## config.mk

```make
export PLATFORM = ihp-sg13g2
export DESIGN_NAME = reduction_mux_sched
export DESIGN_NICKNAME = d
export VERILOG_FILES = /design/src/rtl/reduction_mux_sched.sv
export SDC_FILE = /design/constraint.sdc
export NUM_CORES = 1
export LEC_CHECK = 0
export BUFFER_PORTS_ARGS = -buffer_cell sg13g2_buf_1
export CAP_MARGIN = 20
export CELL_PAD_IN_SITES_DETAIL_PLACEMENT = 0
export CELL_PAD_IN_SITES_GLOBAL_PLACEMENT = 1
export CORE_AREA = 22 22 85 88
export DETAILED_ROUTE_END_ITERATION = 16
export DIE_AREA = 0 0 107 110
export PLACE_DENSITY_LB_ADDON = 0.1
export REMOVE_ABC_BUFFERS = 1
export SYNTH_ARGS = -nofsm -noshare
export SYNTH_HDL_FRONTEND = slang
export SYNTH_SLANG_ARGS = --single-unit
```

## constraint.sdc

```tcl
create_clock -name clk -period 1 [get_ports clk]
set_input_delay 0.2 -clock clk [delete_from_list [all_inputs] [get_ports clk]]
set_output_delay 0.2 -clock clk [all_outputs]
set_load 0.005 [all_outputs]
```

## src/rtl/reduction_mux_sched.sv

```systemverilog
// Pair scheduler for the sparse reduction mux: walks a nonzero mask two set bits per beat.
// Optional perf counters (perf_beats, perf_stalls) are built when REDUCTION_MUX_SCHED_PERF_EN is defined.
module reduction_mux_sched #(
  parameter int NUM_IN = 4,
  parameter int SEL_IN = 2
) (
  input  logic                  clk,
  input  logic                  rst_n,
  input  logic                  mask_valid,
  output logic                  mask_ready,
  input  logic [NUM_IN-1:0]     mask,
  output logic                  sel_valid,
  input  logic                  sel_ready,
  output logic [2*SEL_IN-1:0]   sel,
  output logic [1:0]            pair_vld,
  output logic                  sel_last
`ifdef REDUCTION_MUX_SCHED_PERF_EN
  ,
  output logic [31:0]           perf_beats,
  output logic [31:0]           perf_stalls
`endif
);

  typedef enum logic {IDLE, RUN} state_t;

  localparam logic [NUM_IN-1:0] ONE = NUM_IN'(1);

  state_t              state_reg, state_next;
  logic [NUM_IN-1:0]   residual_reg, residual_next;
  logic [NUM_IN-1:0]   issued_reg, issued_next;
  logic                sel_valid_reg, sel_valid_next;
  logic [2*SEL_IN-1:0] sel_reg, sel_next;
  logic [1:0]          pair_vld_reg, pair_vld_next;
  logic                sel_last_reg, sel_last_next;

  logic [NUM_IN-1:0]   src;
  logic [NUM_IN-1:0]   low1, rest1, low2, rest2;
  logic [SEL_IN-1:0]   right_idx, left_idx;
  logic                fire;

  // The pair to present next comes from the incoming mask in IDLE, or from
  // whatever is left once the currently presented pair has been issued.
  assign src   = (state_reg == IDLE) ? mask : (residual_reg & ~issued_reg);
  assign low1  = src & (~src + ONE);
  assign rest1 = src & ~low1;
  assign low2  = rest1 & (~rest1 + ONE);
  assign rest2 = rest1 & ~low2;
  assign fire  = sel_valid_reg & sel_ready;

  genvar gi;
  generate
    for (gi = 0; gi < SEL_IN; gi++) begin : g_enc
      logic [NUM_IN-1:0] pos_mask;
      always_comb begin
        pos_mask = '0;
        for (int i = 0; i < NUM_IN; i++) begin
          pos_mask[i] = ((i >> gi) & 1) != 0;
        end
      end
      // One-hot to binary: index bit gi is set when the hot position has bit gi set.
      assign right_idx[gi] = |(low1 & pos_mask);
      assign left_idx[gi]  = |(low2 & pos_mask);
    end
  endgenerate

  always_comb begin
    state_next     = state_reg;
    residual_next  = residual_reg;
    issued_next    = issued_reg;
    sel_valid_next = sel_valid_reg;
    sel_next       = sel_reg;
    pair_vld_next  = pair_vld_reg;
    sel_last_next  = sel_last_reg;
    mask_ready     = 1'b0;

    case (state_reg)
      IDLE: begin
        mask_ready = 1'b1;
        if (mask_valid) begin
          state_next     = RUN;
          residual_next  = mask;
          issued_next    = low1 | low2;
          sel_valid_next = 1'b1;
          sel_next       = {left_idx, right_idx};
          pair_vld_next  = {|low2, |low1};
          sel_last_next  = (rest2 == '0);
        end
      end
      RUN: begin
        if (fire) begin
          if (sel_last_reg) begin
            state_next     = IDLE;
            residual_next  = '0;
            issued_next    = '0;
            sel_valid_next = 1'b0;
            sel_next       = '0;
            pair_vld_next  = 2'b00;
            sel_last_next  = 1'b0;
          end else begin
            residual_next  = src;
            issued_next    = low1 | low2;
            sel_next       = {left_idx, right_idx};
            pair_vld_next  = {|low2, |low1};
            sel_last_next  = (rest2 == '0);
          end
        end
      end
      default: begin
        state_next = IDLE;
      end
    endcase
  end

  always_ff @(posedge clk or negedge rst_n) begin
    if (!rst_n) begin
      state_reg     <= IDLE;
      residual_reg  <= '0;
      issued_reg    <= '0;
      sel_valid_reg <= 1'b0;
      sel_reg       <= '0;
      pair_vld_reg  <= 2'b00;
      sel_last_reg  <= 1'b0;
    end else begin
      state_reg     <= state_next;
      residual_reg  <= residual_next;
      issued_reg    <= issued_next;
      sel_valid_reg <= sel_valid_next;
      sel_reg       <= sel_next;
      pair_vld_reg  <= pair_vld_next;
      sel_last_reg  <= sel_last_next;
    end
  end

  assign sel_valid = sel_valid_reg;
  assign sel       = sel_reg;
  assign pair_vld  = pair_vld_reg;
  assign sel_last  = sel_last_reg;

`ifdef REDUCTION_MUX_SCHED_PERF_EN
  logic [31:0] perf_beats_reg, perf_stalls_reg;

  // Both counters saturate rather than wrap.
  always_ff @(posedge clk or negedge rst_n) begin
    if (!rst_n) begin
      perf_beats_reg  <= '0;
      perf_stalls_reg <= '0;
    end else begin
      if (fire && !(&perf_beats_reg)) begin
        perf_beats_reg <= perf_beats_reg + 32'd1;
      end
      if (sel_valid_reg && !sel_ready && !(&perf_stalls_reg)) begin
        perf_stalls_reg <= perf_stalls_reg + 32'd1;
      end
    end
  end

  assign perf_beats  = perf_beats_reg;
  assign perf_stalls = perf_stalls_reg;
`endif

endmodule

```

* After elaboration in Yosys (flattened, before gate mapping)
Index checks and enable logic that the tools add are counted. W data, S select, Z words.
Word-level totals: flip-flop bits (word level) 17, latch bits 0, RAM bits 0, ROM bits 0, input port bits 8, output and inout bits 9, logic and storage cells 64, memories kept 0
Cells by class: add/subtract/negate cells 2, multiply operators 0, div/mod/pow operators 0, order comparisons 0, equal/unequal tests 3, shift operators 0, multiplexer cells 30, bitwise gates (word level) 13, reductions and logical operators 9
Operator list (number):
- $mux W4 | 10
- $pmux W4 S2 | 3
- $and A4 B4 Y4 | 5
- $not A4 Y4 | 5
- $mux W1 | 10
- $add A4 B1 Y4 const B | 2
- $reduce_or A2 Y1 | 4
- $reduce_or A4 Y1 | 2
- $mux W2 | 3
- $pmux W1 S2 | 3
- $logic_not A4 Y1 | 1
- $ne A2 B1 Y1 const B | 2
- $or A4 B4 Y4 | 1
- $pmux W2 S2 | 1
- $reduce_and A3 Y1 | 1
- $ne A2 B2 Y1 const B | 1
- $reduce_and A2 Y1 | 1
- $and A1 B1 Y1 | 1
- $not A1 Y1 | 1

* Depth between registers and ports, before layout
Gate-level depths: netlist of the first run.
depth in word-level cells 17, mapped depth 5, mapped depth without buffers 4

* Least setup slack after synthesis of the first run
OpenSTA, ideal clock, no wires.
path type reg2reg, start register state_reg, end register sel_reg[3] (netlist: sel[3]), setup time 0.128 ns, arrival 0.762 ns, required time 0.872 ns, setup slack 0.111 ns, cell stages (with the launch flop) 5, buffers on the path 0, period minus slack after synthesis 0.889 ns, cells stage by stage dfrbpq_1 nand3_1 o21ai_1 nand2_1 o21ai_1
On the way: word-level cells in the longest chain between the ends 13, elaborated cells on any way between the ends 18, those cells by class add/sub (2); eq/ne (2); mux (5); bitwise (7); reduce/logical (2)
RTL lines:
- start, declared | RTL line 28 | state_t state_reg, state_next;
- start signal, assigned | RTL line 124 | state_reg <= state_next;
- $mux W4 | RTL line 43 | assign src = (state_reg == IDLE) ? mask : (residual_reg & ~issued_reg);
- $not A4 Y4 | RTL line 44 | assign low1 = src & (~src + ONE);
- $add A4 B1 Y4 | RTL line 44
- $and A4 B4 Y4 | RTL line 44
- $not A4 Y4 | RTL line 45 | assign rest1 = src & ~low1;
- $and A4 B4 Y4 | RTL line 45
- $not A4 Y4 | RTL line 46 | assign low2 = rest1 & (~rest1 + ONE);
- $add A4 B1 Y4 | RTL line 46
- $and A4 B4 Y4 | RTL line 46
- $reduce_or A2 Y1 | RTL line 62 | assign left_idx[gi] = |(low2 & pos_mask);
- $mux W4 | RTL line 91 | if (sel_last_reg) begin
- $mux W4 | RTL line 90 | if (fire) begin
- $pmux W4 S2 | RTL line 76 | case (state_reg)
- end signal, assigned | RTL line 128 | sel_reg <= sel_next;
- end, declared | RTL line 32 | logic [2*SEL_IN-1:0] sel_reg, sel_next;
Parallel ways exist; a longest one is shown, timed or not. The select of a mux whose other input is x is not followed. A chain may end at the register's enable or synchronous reset.

* Worst setup path after layout of the first run
start register state_reg, end register pair_vld_reg[0] (netlist: pair_vld[0])
On the way: word-level cells in the longest chain between the ends 8, elaborated cells on any way between the ends 13, those cells by class add/sub (1); eq/ne (2); mux (5); bitwise (3); reduce/logical (2)
RTL lines:
- $mux W4 | RTL line 43
- $not A4 Y4 | RTL line 44
- $add A4 B1 Y4 | RTL line 44
- $and A4 B4 Y4 | RTL line 44
- $reduce_or A4 Y1 | RTL line 85, 103
- $mux W2 | RTL line 91
- $mux W2 | RTL line 90
- $pmux W2 S2 | RTL line 76
- end signal, assigned | RTL line 129 | pair_vld_reg <= pair_vld_next;
- end, declared | RTL line 33 | logic [1:0] pair_vld_reg, pair_vld_next;
Parallel ways exist; a longest one is shown, timed or not. The select of a mux whose other input is x is not followed.

==> results, run 1 <==
- The floorplan step set the die width to 107 um.
- In this run the worst path has a maximum fanout of 8.
- The floorplan step set the die height to 110 um.
- The worst hold path belongs to the class primary input to register.
- In the routed layout, each cell is associated on average with a via count of 5.87.
- The flow ran to the end, and the final reports show no timing, DRC or antenna violations.
- In this run the power density over the cells is 653 mW/mm^2.
- The global placer's final weighted congestion is 0.482.
- The most frequent standard cell in the layout excluding fill and tap cells is buf_1.
- No sink is reached through more buffers than the 2 on the longest clock path.
- The number of well-tap cells placed is 0.
- In this run the number of H-tree levels came out at 1.
- The routed layout has 652 vias.
- The maximum number of pins on one net before global-route repair is 9.
- The final instance count without filler cells is 111.
- STA classifies the critical path startpoint as a register.
- Adding up every negative setup slack in the final design gives 0 ns.
- For this design the top-level I/O count stands at 17.
- After detailed routing, the total wire length is 2.70 mm.
- The area enclosed by the die boundary is 0.0118 sq mm.
- For this run, the register share of the synthesized area comes to 51.2%.
- The share of total power dissipated in combinational logic is 7.5%.
- The total clock sinks is 13.
- The slew at the pin closest to its max-slew limit is 0.242 ns.
- The max-fanout violation count is 0.
- Internal power comes to 807 uW.
- The worst setup path is captured at a register.
- The number of buffers created by CTS is 3.
- Timing would allow up to 1.12 GHz.
- Global routing used 3.39% of the available tracks.
- The number of library cell types mapped by synthesis is 16.
- The number of instances in the placed design is 107.
- Dividing the detail-routed wire length by the instance count gives 24.3 um.
- The sum of overflow across all layers after global routing is 0.
- The number of remaining DRC errors is 0.
- Clock-pin slew was measured on the worst setup and hold paths at 0.08 ns.
- Hold repair after CTS inserted 0 buffers.
- The ratio of cells with drive above 1 in the final layout is 9.01%.
- In this run switching power makes up 17.0% of total power.
- The number of DRC markers after the initial detailed-route iteration is 59.
- Once the clock tree was built, the setup fixing pass inserted 0 buffers.
- The gate count after technology mapping is 84.
- The floorplan has 17 rows.
- Setup violations remaining at the end of the flow were counted as 0.
- The worst path in the final design needs a cycle of 0.893 ns, including I/O delays and setup.
- The critical path class is register to register.
- For this run, the number of Yosys warnings is 1.
- The portion of total power attributed to the clock network is 18.4%.
- Summed over all nets, the half-perimeter wirelength after detailed placement is 2.18 mm.
- The via count of the first global-routing pass came to 672.
- The number of antenna violations at the first check in global routing is 0.
- The synthesized netlist occupies a cell area of 0.00124 sq mm.
- The routed wire length on Metal4 is 58 um.
- The clock tree from TritonCTS is done.
- The part of the cycle the worst path needs is 89.3%.
- Max-cap violations in this run came to 0.
- Detailed routing placed a total of 1.30 mm of wire on Metal3.
- The number of antenna repair diodes is 0.
- The initial utilization of the core area, before any placement, comes to 30.8%.
- In the layout the commonest cells are buf_1, nand2_1, o21ai_1, dfrbpq_1.
- Port buffering added 16 buffers.
- The critical path arrival is 0.96 ns.
- Setup repair after global routing left no endpoint under its margin.
- The detailed router put a total of 1.34 mm of wire on Metal2.
- The mean area per synthesized cell is 14.8 sq um.
- The beginning of the worst hold path is mask_valid.
- The clock reaches the later pin of the worst-skew pair after 0.18 ns.
- The count of final hold-check violations was 0.
- The reg-to-reg startpoint is state_reg.
- The post-layout net count is 120.
- The post-detailed-route count of antenna-violating nets is 0.
- Counting flops and latches in the post-synthesis netlist gives 13.
- The sequential cell fraction of total power is 74.1%.
- The number of slew-limit violations in the final report was 0.
- Across the VDD grid, the largest voltage drop is 0.00456 V.
- The tightest slew margin relative to the limit is 90.3%.
- The register with the most flip-flops in the layout has 4 of them.
- The worst path required time is 1.07 ns.
- The first global-routing pass estimated 4.22 mm of wire.
- The critical path launch point is state_reg.
- The area growth from synthesis to layout is 19.5%.
- For this design the total switching power over the nets is 165 uW.
- The first detailed-routing pass took 3 iterations.
- The cell at the root of the clock tree is buf_2.
- The leakage power total is 0.161 uW.
- The area of the core region is 0.00404 sq mm.
- Clock skew on the completed layout was measured at 0.00457 ns.
layer usage:
metal / vias up / track usage (%) / share of wire (%)
Metal1: 351 / - / -
Metal2: 292 / 8.09 / 50
Metal3: 9 / 5.70 / 48
Metal4: 0 / 0 / 2.2
Metal5: - / 0 / 0
cells by family (layout without fill, tap and decap cells):
kind of cell | Yosys count | in the layout | share of synthesized area, %
buffers and inverters | 4 | 31 | 2.04
DFF | 13 | 13 | 51.2
and+or+nand+nor | 40 | 40 | 26.4
AOI/OAI and AO/OA | 27 | 27 | 20.4
power groups by stage:
stage | clock network, uW | logic [uW] | registers, uW
global placement | 0 | 73.5 | 735
finish | 179 | 72.8 | 720
global route | 203 | 82.5 | 721
detailed placement | 0 | 72.2 | 736
floorplan | 0 | 32.1 | 734
CTS | 188 | 73.2 | 720
repair_timing:
item                                    4_1_cts  5_1_grt
endpoints found under the hold margin         0        0
endpoints found under the setup margin        0        7
gates resized for setup                       0        3
per-stage QoR:
stage	setup WS, ns	hold slack (ns)	total power [uW]	utilization, %	cell area (sq um)
after detailed placement	0.0370	0.275	808	35.8	1450
after global placement	0.0481	0.268	808	35.8	1450
after floorplan	0.00407	0.260	766	-	1230
after global routing	0.0239	0.213	1010	36.8	1490
after CTS	0.0315	0.212	981	36.6	1480
final	0.107	0.219	972	36.8	1490
final timing paths:
check | endpoint | slack [ns] | depth (start not counted)
max reg2reg | pair_vld[0] | 0.11 | 5
max | pair_vld[0] | 0.11 | 5
min in group asynchronous | state_reg | 0.39 | 1
min | sel_valid | 0.22 | 3
min reg2reg | pair_vld[0] | 0.29 | 2
max in group asynchronous | residual_reg[2] | 0.49 | 2
synthesized netlist by cell type, drive strengths merged:
| master | n | area share [%] |
|---|---|---|
| buf | 2 | 1.2 |
| and3 | 1 | 1.0 |
| a221oi | 1 | 1.2 |
| dfrbpq | 13 | 51 |
| nor2b | 5 | 3.6 |
| nor2 | 7 | 4.1 |
| nand3 | 1 | 0.73 |
| a21oi | 8 | 5.8 |
| nand2 | 18 | 11 |
| nand2b | 3 | 2.2 |
| and2 | 4 | 2.9 |
| a22oi | 2 | 1.7 |
| o21ai | 16 | 12 |
| inv | 2 | 0.87 |
| nand3b | 1 | 1.0 |
worst max-delay path, stage by stage, from the launching register on:
cell and delay (ns):
dfrbpq_2 0.24, buf_8 0.09, nand2b_1 0.09, nand2_1 0.15, o21ai_1 0.14, nand2_1 0.07
layout make-up:
class	count	area [sq um]
sequential	13	639
clock buffer	3	27.2
fill	285	2550
multi-input combinational	67	588
clock inverter	1	5.44
timing repair buffer	25	218
inverter	2	10.9
No activity file was read; power rests on OpenSTA's default activity.
==> run 2, diff against run 1 <==
--- a/config.mk
+++ b/config.mk
@@ -5,6 +5,7 @@
 export SDC_FILE = /design/constraint.sdc
 export NUM_CORES = 1
 export LEC_CHECK = 0
+export ABC_AREA = 1
 export BUFFER_PORTS_ARGS = -buffer_cell sg13g2_buf_1
 export CAP_MARGIN = 20
 export CELL_PAD_IN_SITES_DETAIL_PLACEMENT = 0
==> run 2 against run 1 <==
  * Synthesized cell count up 6.0%
  * Cell area increased by 0.49%
  * Via count shrank 5.1%
  * Clock power barely moved
  * Sequential share of layout area down 0.21 points
  * Largest power group unchanged
==> results, run 2 <==
- The post-layout net count is 127.
- The routed layout has 619 vias.
- VDD sags by at most 0.0112 V.
- Derived from the worst setup path, the maximum achievable clock frequency is 1.09 GHz.
- Entering global routing, the biggest net connects 9 pins.
- The footprint of the flip-flops and latches is 639 sq um.
- The sequential cell area fraction in the yosys report is 52.0%.
- The number of slew-limit violations in the final report is 0.
- Of all nets on the critical path, the largest fanout is 6.
- Of the cells placed in the final design, the portion with a size suffix greater than 1 is 16.1%.
- The simple logic cell fraction of the synthesized area is 29.0%.
- In this run the worst setup path terminates at sel[0].
- The via count of the first global-routing pass is 664.
- The critical path starts at state_reg.
- Row generation in the floorplan step produced 17 rows.
- The total of max-cap violations is 0.
- The flow inserted 0 tap cells.
- The fraction of post-synthesis cell area in the top cell type by area is 52.0%.
- The pre-antenna-repair detailed-routing pass consisted of 3 iterations.
- Of the available clock period, the critical path in the final layout requires 91.7%.
- The clock tree from TritonCTS is done.
- The largest buffer count on any clock path is 2.
- The share of the core filled with cells in the final layout is 37.0%.
- The sort of element at the end of the critical path is a register.
- Detailed placement ended at an HPWL of 2.00 mm.
- The count of buffers added on input and output ports is 16.
- The top cell types in the final layout, fill and taps aside, are nand2_1, buf_1, inv_1, o21ai_1, dfrbpq_1.
- The critical path arrival is 0.98 ns.
- At the end of routability-driven placement, the weighted congestion stood at 0.479.
- The count of final hold-check violations is 0.
- The critical path class is register to register.
- The total wire length is 2.49 mm.
- In the synthesized netlist, the cells that appear most often are nand2_1, dfrbpq_1, inv_1.
- The time the final worst path needs with I/O delays and setup is 0.917 ns.
- The register with the most flip-flops in the layout has 4 of them.
- Counting every instance in the synthesized netlist gives 89.
- The per-cell via count in the routed design is 5.25.
- The first global-routing pass estimated 4.00 mm of wire.
- After synthesis, the netlist uses 13 different library cells.
- The worst clock skew on the final layout is 0.00286 ns.
- The die is 110 um tall.
- The register bit total from synthesis is 13.
- The number of DRC markers after the initial detailed-route iteration is 27.
- The combinational family with the most area after synthesis is simple AND/OR/NAND/NOR gates.
- The area growth from synthesis to layout is 22.1%.
- Measured against the total synthesized area, the mux share comes to 0%.
- The total power density per cell area is 1310 mW/mm^2.
- During I/O placement, the number of pins put on the boundary was 17.
- The tightest min-delay check is of the primary input to register type.
- The XOR/XNOR share of the synthesized area is 0%.
- The leakage power total is 0.161 uW.
- The all-layer global routing usage is 3.21%.
- The number of antenna diodes in the final layout is 0.
- Clock tree synthesis found a total of 13 sinks.
- The die outline width is 107 um.
- The detailed-route wire length per cell is 21.1 um.
- The CTS clock-pin slew for the worst setup and hold paths is 0.08 ns.
- The number of remaining DRC errors is 0.
- Summing the areas of all compound-gate instances in the mapped netlist gives 11.9% of the synthesized area.
- For this run, the number of Yosys warnings is 1.
- The tree is rooted in a buf_2.
- OpenSTA, run right after detailed placement, puts the worst setup slack at 0.0541 ns.
- The sum of overflow across all layers after global routing is 0.
- The area of the mapped netlist is 0.00122 sq mm.
- The flow ran to the end, and the final reports show no timing, DRC or antenna violations.
- Counting the fill cells in the layout gives 288.
- The number of levels in the clock H-tree is 1.
- The multi-input gate area in the final layout is 519 sq um.
- The critical path startpoint category is a register.
- The reg-to-reg startpoint is state_reg.
- Setup slack on the critical path of the routed design comes to 0.0832 ns.
- The most frequent standard cell in the layout excluding fill and tap cells is nand2_1.
- For this design, the CTS-stage hold fixing added 0 buffers.
- The tightest slew margin relative to the limit is 92.2%.
- In this run the remaining antenna-violating nets after routing total 0.
- By instance count, the leading cell after synthesis is nand2_1.
- For this configuration, the core starts out at a cell density of 30.3%.
- The mean area per synthesized cell is 13.8 sq um.
- The area of the core region is 0.00404 sq mm.
- Of all cell types, the one taking the most synthesized area is dfrbpq_1.
- At the pin with the least slew margin, the transition time is 0.195 ns.
- For this block, wires on Metal2 add up to 1.27 mm.
- The worst path required time is 1.06 ns.
- For the worst flop-to-flop path, the logic depth is 7.
- The area enclosed by the die boundary is 0.0118 sq mm.
- The later pin in the worst-skew pair is clocked with a latency of 0.18 ns.
- Across all register-to-register paths, the minimum setup slack is 0.08 ns.
- After detailed routing, the Metal3 layer carries 1.19 mm of wire.
- The routed wire length on Metal4 is 23 um.
- The endpoint of the worst register-to-register path is sel[0].
- The number of antenna violations at the first check in global routing is 0.
- The completed layout was analyzed and its total power is 1950 uW.
- The max-fanout violation count is 0.
- The most instantiated flip-flop cell in the synthesis netlist is dfrbpq_1.
- The setup violation total in the final timing report is 0.
- Buffers inserted during clock tree synthesis total 3.
- By area the synthesized netlist is led by dfrbpq_1, nand2_1, o21ai_1, inv_1, nor2_1.
[run 2: critical path, cell delays in order, from the launching register on]
cell and delay, ns:
dfrbpq_2 0.24, buf_2 0.09, nand2_2 0.04, o21ai_1 0.08, buf_2 0.12, buf_2 0.09
a21oi_1 0.06, o21ai_1 0.08
[run 2: how the worst min path moves through the flow]
stage / from / cells past startpoint / endpoint
2_1_floorplan: issued_reg[3] / 2 / issued_reg[3]
3_3_place_gp: sel[1] / 2 / sel[1]
3_5_place_dp: sel[1] / 2 / sel[1]
4_1_cts: mask_valid / 3 / state_reg
5_1_grt: mask_valid / 3 / state_reg
6_report: mask_valid / 3 / state_reg
[run 2: per-layer routing]
metal	up-vias	GRT usage [%]	share of wire [%]
Metal5	-	0	0
Metal3	6	5.22	48
Metal4	0	0	0.92
Metal2	268	7.88	51
Metal1	345	-	-
[run 2: cell families after synthesis]
kind of cell	after synthesis
AOI/OAI and AO/OA	16
and+or+nand+nor	45
buffers and inverters	15
DFF	13
[run 2: what timing repair did]
item	CTS	global route
setup buffers	0	3
resized for setup	0	9
endpoints found under the hold margin	0	0
endpoints found under the setup margin	0	8
[run 2: metrics by stage]
step	instances	setup TNS (ns)	hold slack, ns	instance area, sq um
final	118	0	0.192	1500
after global routing	118	-0.00166	0.187	1500
after CTS	115	0	0.185	1440
after detailed placement	111	0	0.279	1400
after global placement	111	0	0.277	1400
after floorplan	88	0	0.270	1220
[run 2: area by class of cell]
cell class	instances	share of cell area, %
clock inverters	1	0.364
flip-flops and latches	13	42.7
repair buffers	26	15.2
multi-input cells	61	34.7
clock buffers	3	1.82
inverters	14	5.22
[run 2: power by group]
part	switching, uW	internal, uW	total [uW]
Sequential	74.1	974	1050
Combinational	424	305	729
Clock	113	63.6	177
Total	612	1340	1950
==> run 3, diff against run 2 <==
==> constraint.sdc (replaced) <==
create_clock -name clk -period 1 [get_ports clk]
set_input_delay 0.1 -clock clk [delete_from_list [all_inputs] [get_ports clk]]
set_output_delay 0.1 -clock clk [all_outputs]
set_load 0.005 [all_outputs]
==> run 3 against run 2 <==
  * Critical path depth unchanged
  * Cell count rose by 1.7%
  * Non-clock buffer count increased by 2
  * Setup slack lost 0.010 ns
  * Via count down 0.81%
  * Fmax down 1.1%
==> results, run 3 (synthesized netlist as in run 2, its figures left out) <==
- The flow ran to the end, and the final reports show no timing, DRC or antenna violations.
- 17 I/O pins were placed.
- The count of final hold-check violations is 0.
- The sort of element at the end of the critical path is a register.
- Setup repair after global routing left no endpoint under its margin.
- For this run, global-route usage on Metal4 was measured as 0%.
- The via count of the first global-routing pass is 693.
- The logic depth of the worst register-to-register path is 7.
- The die outline width is 107 um.
- The kind of cell adding the most delay to the critical path is buffers and inverters.
- The area enclosed by the die boundary is 0.0118 sq mm.
- The maximum resistive drop on vdd is 0.0119 V.
- The setup violation total in the final timing report is 0.
- For this configuration, the core starts out at a cell density of 30.3%.
- The buffers plus inverters on the worst setup path is 3.
- Traced cell by cell, the critical path runs through buf_2 -> nand2_2 -> o21ai_1 -> buf_2 -> buf_1 -> nand2_1 -> o21ai_1.
- The most used routing layer in global routing is Metal2.
- Across every metal layer, demand over resource in global routing totals 3.29%.
- The post-DP HPWL is 2.02 mm.
- For the worst setup path, the data required time is 1.06 ns.
- The area growth from synthesis to layout is 21.2%.
- The highest fanout seen on the critical path is 6.
- TritonCTS built the clock tree.
- The worst hold path depth is 3.
- Input and output buffers added on the ports amount to 16.
- The number of antenna violations at the first check in global routing is 0.
- Entering global routing, the biggest net connects 9 pins.
- The setup TNS is 0 ns.
- The global-route track usage on Metal2 is 7.68%.
- The part of the cycle the worst path needs is 92.7%.
- The min-delay analysis places its worst path in the category primary input to register.
- The delay of the slowest cell on the worst path is 0.23 ns.
- Summed over all cells, the static leakage comes to 0.161 uW.
- After floorplanning, the core was divided into 17 placement rows.
- The number of slew-limit violations in the final report is 0.
- Tap insertion was completed with 0 tapcells.
- The number of DRC markers after the initial detailed-route iteration is 19.
- Of the cells placed in the final design, the portion with a size suffix greater than 1 is 15.8%.
- Among all stages on the critical path, the largest delay is contributed by dfrbpq_2.
- The wire length of the first global-routing pass is 4.20 mm.
- The critical path startpoint category is a register.
- The critical path class is register to register.
- The time the final worst path needs with I/O delays and setup is 0.927 ns.
- On the final layout, the worst clock skew is 0.00735 ns.
- The number of levels in the clock H-tree is 1.
- The sum of overflow across all layers after global routing is 0.
- The largest buffer count on any clock path is 2.
- The maximum operating frequency is 1.08 GHz.
- The max-fanout violation count is 0.
- After clock tree synthesis, the clock-pin slew on the worst setup and hold paths is 0.08 ns.
- The number of antenna repair diodes is 0.
- The tightest slew margin relative to the limit is 93.8%.
- The total clock sinks is 13.
- The critical path crosses 7 cells after its start point.
- Power spread over the standard cell area amounts to 1310 mW/mm^2.
- The final layout contains routed wiring with a total length of 2.51 mm.
- The tree is rooted in a buf_2.
- After floorplanning, the core was sized to cover 0.00404 sq mm.
- The number of buffers created by CTS is 3.
- Using the TritonRoute via totals, the vias-per-cell ratio works out to 5.12.
- The flip-flop count of the largest register, all copies and words added is 4.
- The pre-antenna-repair detailed-routing pass consisted of 4 iterations.
- The total of max-cap violations is 0.
- The clock reaches the later pin of the worst-skew pair after 0.18 ns.
- In the layout the commonest cells are nand2_1, buf_1, inv_1, o21ai_1, dfrbpq_1.
- The number of remaining DRC errors is 0.
- Data arrives at the worst endpoint at 0.98 ns.
- The y dimension of the die is 110 um.
- The global placer's final weighted congestion is 0.481.
- The routed layout has 614 vias.
- The post-detailed-route count of antenna-violating nets is 0.
- For this run, global-route usage on Metal3 was measured as 5.67%.
- For this run, the post-layout net count is 129.
- The worst path meets setup with 0.0728 ns of slack.
- At the placement stage, the worst setup path has a slack of 0.0654 ns.
- The slew at the pin closest to its max-slew limit is 0.156 ns.
- After detailed routing, the average wire length per cell comes to 20.9 um.
- Hold timing on the final database bottoms out at a slack of 0.0965 ns.
[run 3: changes by cell type in the layout (fill, tap and decap cells not counted)]
| cell | change |
|---|---|
| buf_1 | +3 |
| buf_8 | -2 |
| buf_2 | +1 |
| nand2_1 | +1 |
| nand2_2 | -1 |
| nand2b_1 | -1 |
| nand2b_2 | +1 |
| nor2_1 | -1 |
| nor2_2 | +1 |
[run 3: through the flow]
stage	utilization, %	power, uW	area, sq um	instances
after floorplan	-	1450	1220	88
after global placement	34.4	1740	1390	111
after detailed placement	34.4	1720	1390	111
after CTS	35.2	1900	1420	115
after global routing	36.7	2100	1480	120
final	36.7	1950	1480	120
[run 3: worst paths after layout]
| kind | slack [ns] | to | start |
|---|---|---|---|
| max | 0.07 | issued_reg[3] | state_reg |
| min | 0.1 | state_reg | mask_valid |
| max reg2reg | 0.07 | issued_reg[3] | state_reg |
| min reg2reg | 0.30 | sel[0] | sel[0] |
| max in group asynchronous | 0.58 | sel[0] | rst_n |
| min in group asynchronous | 0.21 | pair_vld[0] | rst_n |
[run 3: layout make-up]
cell class / count / area [sq um]
fillers: 284 / 2560
clock buffers: 3 / 27.2
multi-input cells: 61 / 524
repair buffers: 28 / 210
inverters: 14 / 78.0
clock inverters: 1 / 5.44
flip-flops and latches: 13 / 639
[run 3: where the power goes]
group          switching [uW]  internal (uW)  total [uW]
Combinational             433            292         725
Sequential               71.1            974        1040
Clock                     113           63.6         176
[run 3: per-layer routing]
metal	part of all wire (%)	vias to the layer above	routed length (um)
Metal5	0	-	0
Metal4	0	0	0
Metal3	47	0	1180
Metal2	53	262	1330
Metal1	-	352	-
[run 3: what timing repair did]
| item | CTS | global route |
|---|---|---|
| setup buffers | 0 | 5 |
| resized for setup | 0 | 8 |
| endpoints found under the setup margin | 0 | 11 |
| hold buffers | 0 | 0 |
[run 3: tightest hold or removal path: cells and delay by family]
kind,cells,cell delay [ns]
buffers and inverters,2,0.09
AOI/OAI and AO/OA,1,0.06
